--- config.mk ---
export PLATFORM = ihp-sg13g2
export DESIGN_NAME = pdm_byte_packer
export DESIGN_NICKNAME = d
export VERILOG_FILES = /design/src/rtl/pdm_byte_packer.sv
export SDC_FILE = /design/constraint.sdc
export NUM_CORES = 1
export LEC_CHECK = 0
export ABC_AREA = 1
export ABC_CLOCK_PERIOD_IN_PS = 1900
export BUFFER_PORTS_ARGS = -buffer_cell sg13g2_buf_4
export CAP_MARGIN = 20
export CORE_MARGIN = 24
export CORE_UTILIZATION = 31
export CTS_CLUSTER_SIZE = 7
export DETAILED_ROUTE_END_ITERATION = 8
export SLEW_MARGIN = 20
export SYNTH_ARGS = -nofsm -noshare
export SYNTH_HDL_FRONTEND = slang
export SYNTH_SLANG_ARGS = --single-unit
--- constraint.sdc ---
create_clock -name clk -period 1.9 [get_ports clk]
set_clock_uncertainty 0.1 [all_clocks]
set_input_delay 0.285 -clock clk [delete_from_list [all_inputs] [get_ports clk]]
set_output_delay 0.285 -clock clk [all_outputs]
set_load 0.01 [all_outputs]
--- src/rtl/pdm_byte_packer.sv ---
// PDM capture front end: divides the system clock down to the microphone bit clock,
// packs synchronized PDM samples MSB-first into bytes and buffers them in a FWFT FIFO.
module pdm_byte_packer #(
  parameter int CLK_DIV    = 40,
  parameter int FIFO_DEPTH = 16
) (
  input  logic                        clk,
  input  logic                        rst,
  input  logic                        en,
  output logic                        pdm_clk,
  input  logic                        pdm_data,
  output logic [7:0]                  tx_data,
  output logic                        tx_valid,
  input  logic                        tx_ready,
  output logic                        overflow,
  output logic [15:0]                 drop_count,
  output logic [$clog2(FIFO_DEPTH):0] level
);

  localparam int DW = $clog2(CLK_DIV);
  localparam int AW = $clog2(FIFO_DEPTH);
  localparam logic [DW-1:0] DIV_LAST = DW'(CLK_DIV - 1);
  localparam logic [DW-1:0] DIV_HALF = DW'(CLK_DIV / 2);
  localparam logic [AW:0]   FULL_LVL = (AW + 1)'(FIFO_DEPTH);

  function automatic logic [15:0] sat_inc16(input logic [15:0] v);
    return (v == 16'hFFFF) ? v : v + 16'd1;
  endfunction

  logic          sync_p0, sync_p1;
  logic [DW-1:0] div_cnt;
  logic [2:0]    bit_idx;
  logic [6:0]    shift;
  logic [7:0]    byte_p2;
  logic          vld_p2;
  logic [7:0]    mem [FIFO_DEPTH];
  logic [AW-1:0] wr_ptr, rd_ptr;
  logic          sample, full, wr_en, rd_en, drop;

  // Stage p0/p1: two-flop synchronizer for the asynchronous microphone data
  always_ff @(posedge clk) begin
    sync_p0 <= pdm_data;
    sync_p1 <= sync_p0;
  end

  // Divider, bit clock and MSB-first packing
  assign sample = en && (div_cnt == DIV_LAST);

  always_ff @(posedge clk) begin
    if (rst || !en) begin
      div_cnt <= '0;
      bit_idx <= '0;
      shift   <= '0;
      pdm_clk <= 1'b0;
    end else begin
      div_cnt <= (div_cnt == DIV_LAST) ? '0 : div_cnt + 1'b1;
      pdm_clk <= (div_cnt < DIV_HALF);
      if (sample) begin
        shift   <= {shift[5:0], sync_p1};
        bit_idx <= bit_idx + 1'b1;
      end
    end
  end

  // Stage p2: completed byte held for one cycle ahead of the FIFO write
  always_ff @(posedge clk) begin
    if (rst) vld_p2 <= 1'b0;
    else     vld_p2 <= sample && (bit_idx == 3'd7);
  end

  always_ff @(posedge clk) begin
    if (sample && (bit_idx == 3'd7)) byte_p2 <= {shift, sync_p1};
  end

  // Full is judged on the registered level, so a pop in the same cycle never makes room.
  assign full     = (level == FULL_LVL);
  assign wr_en    = vld_p2 && !full;
  assign drop     = vld_p2 && full;
  assign tx_valid = (level != '0);
  assign rd_en    = tx_valid && tx_ready;
  assign tx_data  = tx_valid ? mem[rd_ptr] : 8'h00;

  always_ff @(posedge clk) begin
    if (wr_en) mem[wr_ptr] <= byte_p2;
  end

  always_ff @(posedge clk) begin
    if (rst) begin
      wr_ptr     <= '0;
      rd_ptr     <= '0;
      level      <= '0;
      overflow   <= 1'b0;
      drop_count <= '0;
    end else begin
      if (wr_en) wr_ptr <= wr_ptr + 1'b1;
      if (rd_en) rd_ptr <= rd_ptr + 1'b1;
      case ({wr_en, rd_en})
        2'b10:   level <= level + 1'b1;
        2'b01:   level <= level - 1'b1;
        default: level <= level;
      endcase
      if (drop) begin
        overflow   <= 1'b1;
        drop_count <= sat_inc16(drop_count);
      end
    end
  end

endmodule

* Yosys cells after proc, flatten, opt, wreduce, memory -nomap -nowiden
Memory sizes are Yosys's and may differ from the RTL's. A register that Yosys moved wholly into a read port is not among the register bits. Cells that the tools add are included.
Cells by class: add/subtract/negate cells 7, $lt $le $gt $ge 1, equality and inequality tests 6, multiplexer cells 6, bitwise gates (word level) 1, reductions and logical operators 12
Operators with widths (count):
- $add A16 B1 Y16 const B | 1
- $eq A16 B16 Y1 const B | 1
- $pmux W5 S2 | 1
- $add A4 B1 Y4 const B | 2
- $mux W4 | 2
- $mux W8 | 1
- $add A6 B1 Y6 const B | 1
- $eq A6 B6 Y1 const B | 1
- $lt A6 B5 Y1 const B | 1
- $add A5 B1 Y5 const B | 1
- $eq A5 B5 Y1 const B | 1
- $logic_and A1 B1 Y1 | 5
- $reduce_bool A5 Y1 | 1
- $sub A5 B1 Y5 const B | 1
- $add A3 B1 Y3 const B | 1
- $eq A3 B3 Y1 const B | 1
- $eq A2 B1 Y1 const B | 1
- $eq A2 B2 Y1 const B | 1
- $logic_not A1 Y1 | 2
- $mux W1 | 2
- $reduce_and A2 Y1 | 1
- $reduce_bool A2 Y1 | 1
- $reduce_or A2 Y1 | 1
- $logic_or A1 B1 Y1 | 1
- $not A1 Y1 | 1
Word-level totals: flip-flop bits (word level) 58, RAM bits 128, bits of input ports 5, logic and storage cells 47, memories 1
Memory list:
- mem | words 16, bits a word 8, read ports 1, clocked after Yosys merged registers in 1, write ports 1, line 36 | logic [7:0] mem [FIFO_DEPTH];

* Depth between registers and ports, before layout
Gate-level depths: netlist (run 1).
depth after elaboration 5, gate-level depth with buffers 14, gate-level depth less buffers 13

* Worst setup path after synthesis (run 1)
Ideal clock, no wire load.
path kind register to register, start point register drop_count[1], end point register drop_count[5], setup time 119 ps, data arrival time 1383 ps, setup slack 298 ps, cell stages (with the launch flop) 12, buffers on the path 2, period minus slack after synthesis 1602 ps, cells stage by stage dfrbpq_1 > nand2_2 > nor3_2 > nand4_1 > nor3_2 > nand3_1 > nor3_2 > nand3_1 > buf_4 > buf_16 > a21oi_2 > nor2b_2
On the way: longest elaborated chain between the ends 3, elaborated cells on any way between the ends 4, classes of those cells add/sub (1); eq/ne (1); bitwise (1); reduce/logical (1)
RTL lines:
- start: declaration | line 16 | output logic [15:0] drop_count,
- start signal: assignment | line 104 | drop_count <= sat_inc16(drop_count);
- branches (longest 3 deep; another with $add A16 B1 Y16)
Several ways; the timed one is not identified. A chain may end at the register's enable or synchronous reset.

==> results of run 1 <==
[worst register-to-register path: stages, from the launching register on]
cell and delay [ps]:
dfrbpq_1 210, nand2_2 80, nor3_2 120, nand4_1 190
nor3_2 150, nand3_1 140, nor3_2 120, nand3_1 190
buf_2 150, nand2_1 50, nand2_1 50, a21oi_1 70
[layout by cell type, fill, tap and decap left out, types with 5 or more instances in the layout]
| cell | count |
|---|---|
| a21oi_2 | 8 |
| nor3_1 | 15 |
| nand2_2 | 6 |
| a21o_1 | 16 |
| nor2_1 | 74 |
| buf_1 | 78 |
| nor2_2 | 5 |
| buf_4 | 39 |
| nor2b_1 | 17 |
| buf_16 | 18 |
| xnor2_1 | 10 |
| inv_1 | 111 |
| dfrbpq_1 | 187 |
| buf_2 | 11 |
| nand3_1 | 33 |
| a22oi_1 | 7 |
| nand2_1 | 148 |
| o21ai_1 | 182 |
| a21oi_1 | 132 |
| buf_8 | 54 |
| tiehi | 190 |
[per-layer routing]
| metal | vias up | share of wire | global-route usage |
|---|---|---|---|
| Metal1 | 4035 | - | - |
| Metal3 | 134 | 0.45 | 0.0928 |
| Metal2 | 3401 | 0.52 | 0.132 |
| Metal5 | - | 0 | 0 |
| Metal4 | 0 | 0.026 | 0 |
[through the flow]
stage,instances,util,power [uW],setup slack (ps)
CTS,1359,0.393,10700,-39.9
global placement,1304,0.357,6840,151
global route,1364,0.395,11100,-123
detailed placement,1304,0.357,6860,82.3
floorplan,1231,-,6390,298
finish,1364,0.395,10800,-43.5
[power groups by stage]
stage / clock, uW / sequential (uW) / combinational (uW)
finish: 3740 / 5560 / 1470
floorplan: 0 / 5580 / 807
global placement: 0 / 5600 / 1230
detailed placement: 0 / 5610 / 1250
CTS: 3780 / 5560 / 1400
global route: 3960 / 5570 / 1610
[cell type report]
class,instances,area (um2),area share
clock buffers,49,1500,0.0731
clock inverters,2,10.9,0.000529
inverters,114,633,0.0308
multi-input cells,666,5880,0.286
flip-flops and latches,190,9310,0.453
tie cells,190,1380,0.0670
repair buffers,153,1850,0.0900
[registers in the layout, summed over array words and instances, names as in the netlist, 3 cells and up, named ones only]
name        cells
mem           128
drop_count     16
byte_p2         8
shift           7
div_cnt         6
level           5
rd_ptr          4
wr_ptr          4
bit_idx         3
[cell families after synthesis]
logic type / after synthesis
AOI/OAI and AO/OA: 346
and+or+nand+nor: 310
DFF: 190
buffers and inverters: 185
xor gates and xnor gates: 10
other: 1
[worst min-delay path by stage]
stage                          startpoint                      end  slack, ps
after floorplan           sync_p0$_DFF_P_          sync_p1$_DFF_P_         80
after global placement    sync_p0$_DFF_P_          sync_p1$_DFF_P_         80
after detailed placement  sync_p0$_DFF_P_          sync_p1$_DFF_P_         80
after CTS                              en  bit_idx[0]$_SDFFE_PP0P_          2
after global routing                   en  bit_idx[0]$_SDFFE_PP0P_          7
final                                  en  bit_idx[0]$_SDFFE_PP0P_         20
[timing repair]
action / in CTS / in global routing
setup buffers: 2 / 5
pin swaps: 33 / 26
resized for setup: 51 / 17
endpoints found under the setup margin: 8 / 32
hold buffers: 2 / 0
hold endpoints to repair: 4 / 0
cloned: 0 / 0
==> results.cfg, run 1 <==
[sta]
worstMarginPinSlew_ps = 324
rsz0062_at_grt = true
slew_headroom = 0.871
finalSetupViolCount = 2
period_share = 1.02
hold_slack_ps = 22.2
fmax_mhz = 515
slew_viol_final = 0
drv_fanout = 1
layout_setup_ws_ps = -43.5
fin_crit_ps = 1940
hold_viol_final = 0
tns_ps = -55.5

[clock_network]
clk_pin_slew_worst_paths_ps = 30
cts_max_path_buffers = 3
cts-buffers-inserted = 49
htreeDepth = 5
clock_latency_ps = 370
cts_root_buffer = buf_8
cts_tree = built
cts_sinks = 190

[grt]
grt_start_max_net_pins = 17
antenna_found_initial = 0
grt_pass1_vias = 7494
grt_overflow = 0
grt.total_usage = 0.0552
grt_first_pass_wirelength_um = 49700

[synthesis]
yosys_warnings = 1
synth_cell_types = 29
synth-xor-area-share = 0.00886
synth.most_common_cell = dfrbpq_1
yosysTopAreaCell = dfrbpq_1
syn_inst = 1042
synthSimpleGateAreaFrac = 0.151
syn_area_per_cell_um2 = 15.7
synth_compound_area_frac = 0.197
synth_commonest_cells = dfrbpq_1 (190), o21ai_1 (182), nand2_1 (149)
synth_top_cell_area_share = 0.568
yosys-top-cells-area = dfrbpq_1 (57%), o21ai_1 (10%), a21oi_1 (7.7%)
synth_comb_area_leader = compound AO/OA/AOI/OAI gates
muxShareOfSynthArea = 0
synth_area_um2 = 16400
synth_seq_area_share = 0.568
synth_ff_type = dfrbpq_1
synth-seq-cells = 190

[critical_path]
crit_end = tx_data[2]
endpoint_kind = primary output
reg2regPathDepth = 11
worstPathMaxFanout = 8
critical_path_class = register to primary output
r2r_slack_ps = 140
r2r_start = drop_count[1]$_SDFFE_PP0P_
crit_required_ps = 1510
path_cells = inv_4, buf_16, buf_16, o21ai_1, a21oi_1, o21ai_1, nand3_1, a21oi_2, buf_4
cp_top_family = compound AO/OA/AOI/OAI gates
worstPathArrival_ps = 1560
cp.depth = 9
slowest_stage = dfrbpq_2
cpPeakStageDelay_ps = 220
r2r_end = drop_count[1]$_SDFFE_PP0P_
start_kind = register
cp.buffers_inverters = 4

[placed_design]
place_congestion = 0.500
io_buffers = 36
placed_area_um2 = 18600
dp_hpwl_um = 24200

[final_layout]
drive_above_1_share = 0.114
n_antenna_cell = 0
final_area_um2 = 20600
n_fill_cell = 3238
num-nets-final = 1369
area_delta_synth_final_pct = 25.6

[detailed_routing]
first_iter_violations = 408
metal3_length_um = 14600
wl_metal2_um = 16700
viasPerCell = 5.55
antenna_left = 0
drc_errors = 0
wl_metal4_um = 838
drt-total-wl_um = 32200
vias = 7570
dr.pass1.iters = 4
wire_per_inst_um = 23.6

[job]
maxCapViolations = 0

[worst_hold_path]
holdPathStages = 3
hold_path.class = primary input to register

[pwr]
p_switching_uw = 2130
ir_drop_uv = 9050
clock_power_share = 0.347
power_switching_share = 0.198
power_leakage_uw = 2.07
p_comb_frac = 0.136
power_density_nw_per_um2 = 524
power.internal_uw = 8640
seqPwrFrac = 0.516

[floorplanning]
start_util = 0.315
die_y_um = 278
rows = 60
ioPinCount = 37
die-area_um2 = 77200
dieWidth_um = 278
n_tap_cell = 0
coreArea_um2 = 52000

[status]
violations = fanout limit, setup timing
outcome = complete, but fails checks
Power figures use the tool's default switching activity.
==> inputs of run 2 (changes only) <==
--- a/config.mk
+++ b/config.mk
@@ -7,12 +7,13 @@
 export LEC_CHECK = 0
 export ABC_AREA = 1
 export ABC_CLOCK_PERIOD_IN_PS = 1900
-export BUFFER_PORTS_ARGS = -buffer_cell sg13g2_buf_4
+export BUFFER_PORTS_ARGS = -buffer_cell sg13g2_buf_2
 export CAP_MARGIN = 20
 export CORE_MARGIN = 24
 export CORE_UTILIZATION = 31
 export CTS_CLUSTER_SIZE = 7
 export DETAILED_ROUTE_END_ITERATION = 8
+export SKIP_CTS_REPAIR_TIMING = 1
 export SLEW_MARGIN = 20
 export SYNTH_ARGS = -nofsm -noshare
 export SYNTH_HDL_FRONTEND = slang
==> results.cfg, run 2 (same netlist as run 1, synthesis figures left out) <==
[final_layout]
num-nets-final = 1383
post-route-util = 0.391
n_antenna_cell = 0
register_area_um2 = 9320
drive_above_1_share = 0.118
largest_reg_flops = 128
top_register = mem
final_common_cell = tiehi
top_regs = mem: 128 flops, drop_count: 16 flops, byte_p2: 8 flops
instances_no_fill = 1378
area_delta_synth_final_pct = 24.2
n_fill_cell = 3295
final_cell_mix = tiehi (190), dfrbpq_1 (185), o21ai_1 (182)
multiInputGateArea_um2 = 5860

[sta]
hold_viol_final = 0
slew_headroom = 0.866
drv_fanout = 1
fin_crit_ps = 1950
slew_viol_final = 0
fmax_mhz = 513
period_share = 1.03
finalSetupViolCount = 3
rsz0062_at_grt = true
layout_setup_ws_ps = -48.1
worstMarginPinSlew_ps = 337

[worst_hold_path]
holdPathStages = 3
hold_path.class = primary input to register
min_from = en
whs_endpoint = bit_idx[0]$_SDFFE_PP0P_

[placed_design]
dp_hpwl_um = 24100
io_buffers = 36
place_congestion = 0.494
pre_cts_slack_ps = 80.2
dp.cells = 1309

[grt]
grt_first_pass_wirelength_um = 49200
antenna_found_initial = 0
grt.total_usage = 0.0546
grt_overflow = 0
grt_start_max_net_pins = 17
grt_pass1_vias = 7561

[critical_path]
worstPathMaxFanout = 7
r2r_start = drop_count[0]$_SDFFE_PP0P_
start_kind = register
cpPeakStageDelay_ps = 210
worstPathArrival_ps = 1560
slowest_stage = dfrbpq_2
reg2regPathDepth = 12
path_cells = buf_2, buf_8, buf_2, a21oi_1, o21ai_1, a21o_1, nand3_1, a21oi_1, buf_2
r2r_slack_ps = 120
critical_path_class = register to primary output
crit_path_frequent_cell = buf_2
endpoint_kind = primary output
r2r_end = drop_count[6]$_SDFFE_PP0P_
crit_required_ps = 1510

[floorplanning]
n_tap_cell = 0
rows = 60
coreArea_um2 = 52000
ioPinCount = 37
dieWidth_um = 278
die-area_um2 = 77200
die_y_um = 278
start_util = 0.315

[clock_network]
cts-buffers-inserted = 49
clock_latency_ps = 380
clk_pin_slew_worst_paths_ps = 30
cts_tree = built
cts_root_buffer = buf_8
cts_sinks = 190
htreeDepth = 5
cts_max_path_buffers = 3

[detailed_routing]
viasPerCell = 5.45
drt-total-wl_um = 31800
vias = 7505
dr.pass1.iters = 4
drc_errors = 0
antenna_left = 0
wire_per_inst_um = 23.1
first_iter_violations = 372

[pwr]
clock_power_share = 0.352
seqPwrFrac = 0.524
power_switching_share = 0.195
power_density_nw_per_um2 = 521
ir_drop_uv = 9210
p_switching_uw = 2070
power_leakage_uw = 2.07
power.internal_uw = 8530
p_comb_frac = 0.125

[status]
violations = fanout limit, setup timing
outcome = complete, but fails checks

[job]
maxCapViolations = 0
-- run 2: per-layer routing --
metal / wire, um / GRT usage / vias up
Metal4: 563 / 0.000558 / 2
Metal1: - / - / 4058
Metal5: 27 / 0 / -
Metal3: 14500 / 0.0922 / 122
Metal2: 16700 / 0.129 / 3323
-- run 2: critical path, delay by kind of cell (launching register included) --
| kind | cells | cell delay [ps] |
|---|---|---|
| AOI/OAI and AO/OA | 4 | 440 |
| buffers and inverters | 4 | 410 |
| DFF | 1 | 210 |
| and+or+nand+nor | 1 | 120 |
-- run 2: cell type report --
class / count / area share
Timing Repair Buffer: 167 / 0.0803
Sequential cell: 190 / 0.458
Inverter: 114 / 0.0313
Tie cell: 190 / 0.0678
Multi-Input combinational cell: 666 / 0.288
Clock inverter: 2 / 0.000535
Clock buffer: 49 / 0.0740
-- run 2: how the worst max path moves through the flow --
stage,from,endpoint,slack (ps)
2_1_floorplan,drop_count[1]$_SDFFE_PP0P_,drop_count[5]$_SDFFE_PP0P_,300
3_3_place_gp,drop_count[1]$_SDFFE_PP0P_,drop_count[9]$_SDFFE_PP0P_,140
3_5_place_dp,drop_count[0]$_SDFFE_PP0P_,drop_count[9]$_SDFFE_PP0P_,80
4_1_cts,register,tx_data[6],-210
5_1_grt,register,tx_data[2],-140
6_report,register,tx_data[6],-50
-- run 2: per-stage QoR --
step	hold WS, ps	total power (uW)	TNS, ps	instance area (um2)
after floorplan	83.6	6390	0	17800
after global placement	84.2	6770	0	18400
after detailed placement	93.1	6790	0	18400
after CTS	-132	10500	-1240	19900
after global routing	41.3	11000	-960	20300
final	44.9	10600	-48.6	20300
-- run 2: power by group through the flow --
stage | Clock (uW) | Combinational [uW] | Sequential, uW
finish | 3730 | 1320 | 5550
CTS | 3770 | 1200 | 5550
global placement | 0 | 1180 | 5590
global route | 3950 | 1480 | 5560
detailed placement | 0 | 1200 | 5590
floorplan | 0 | 807 | 5580
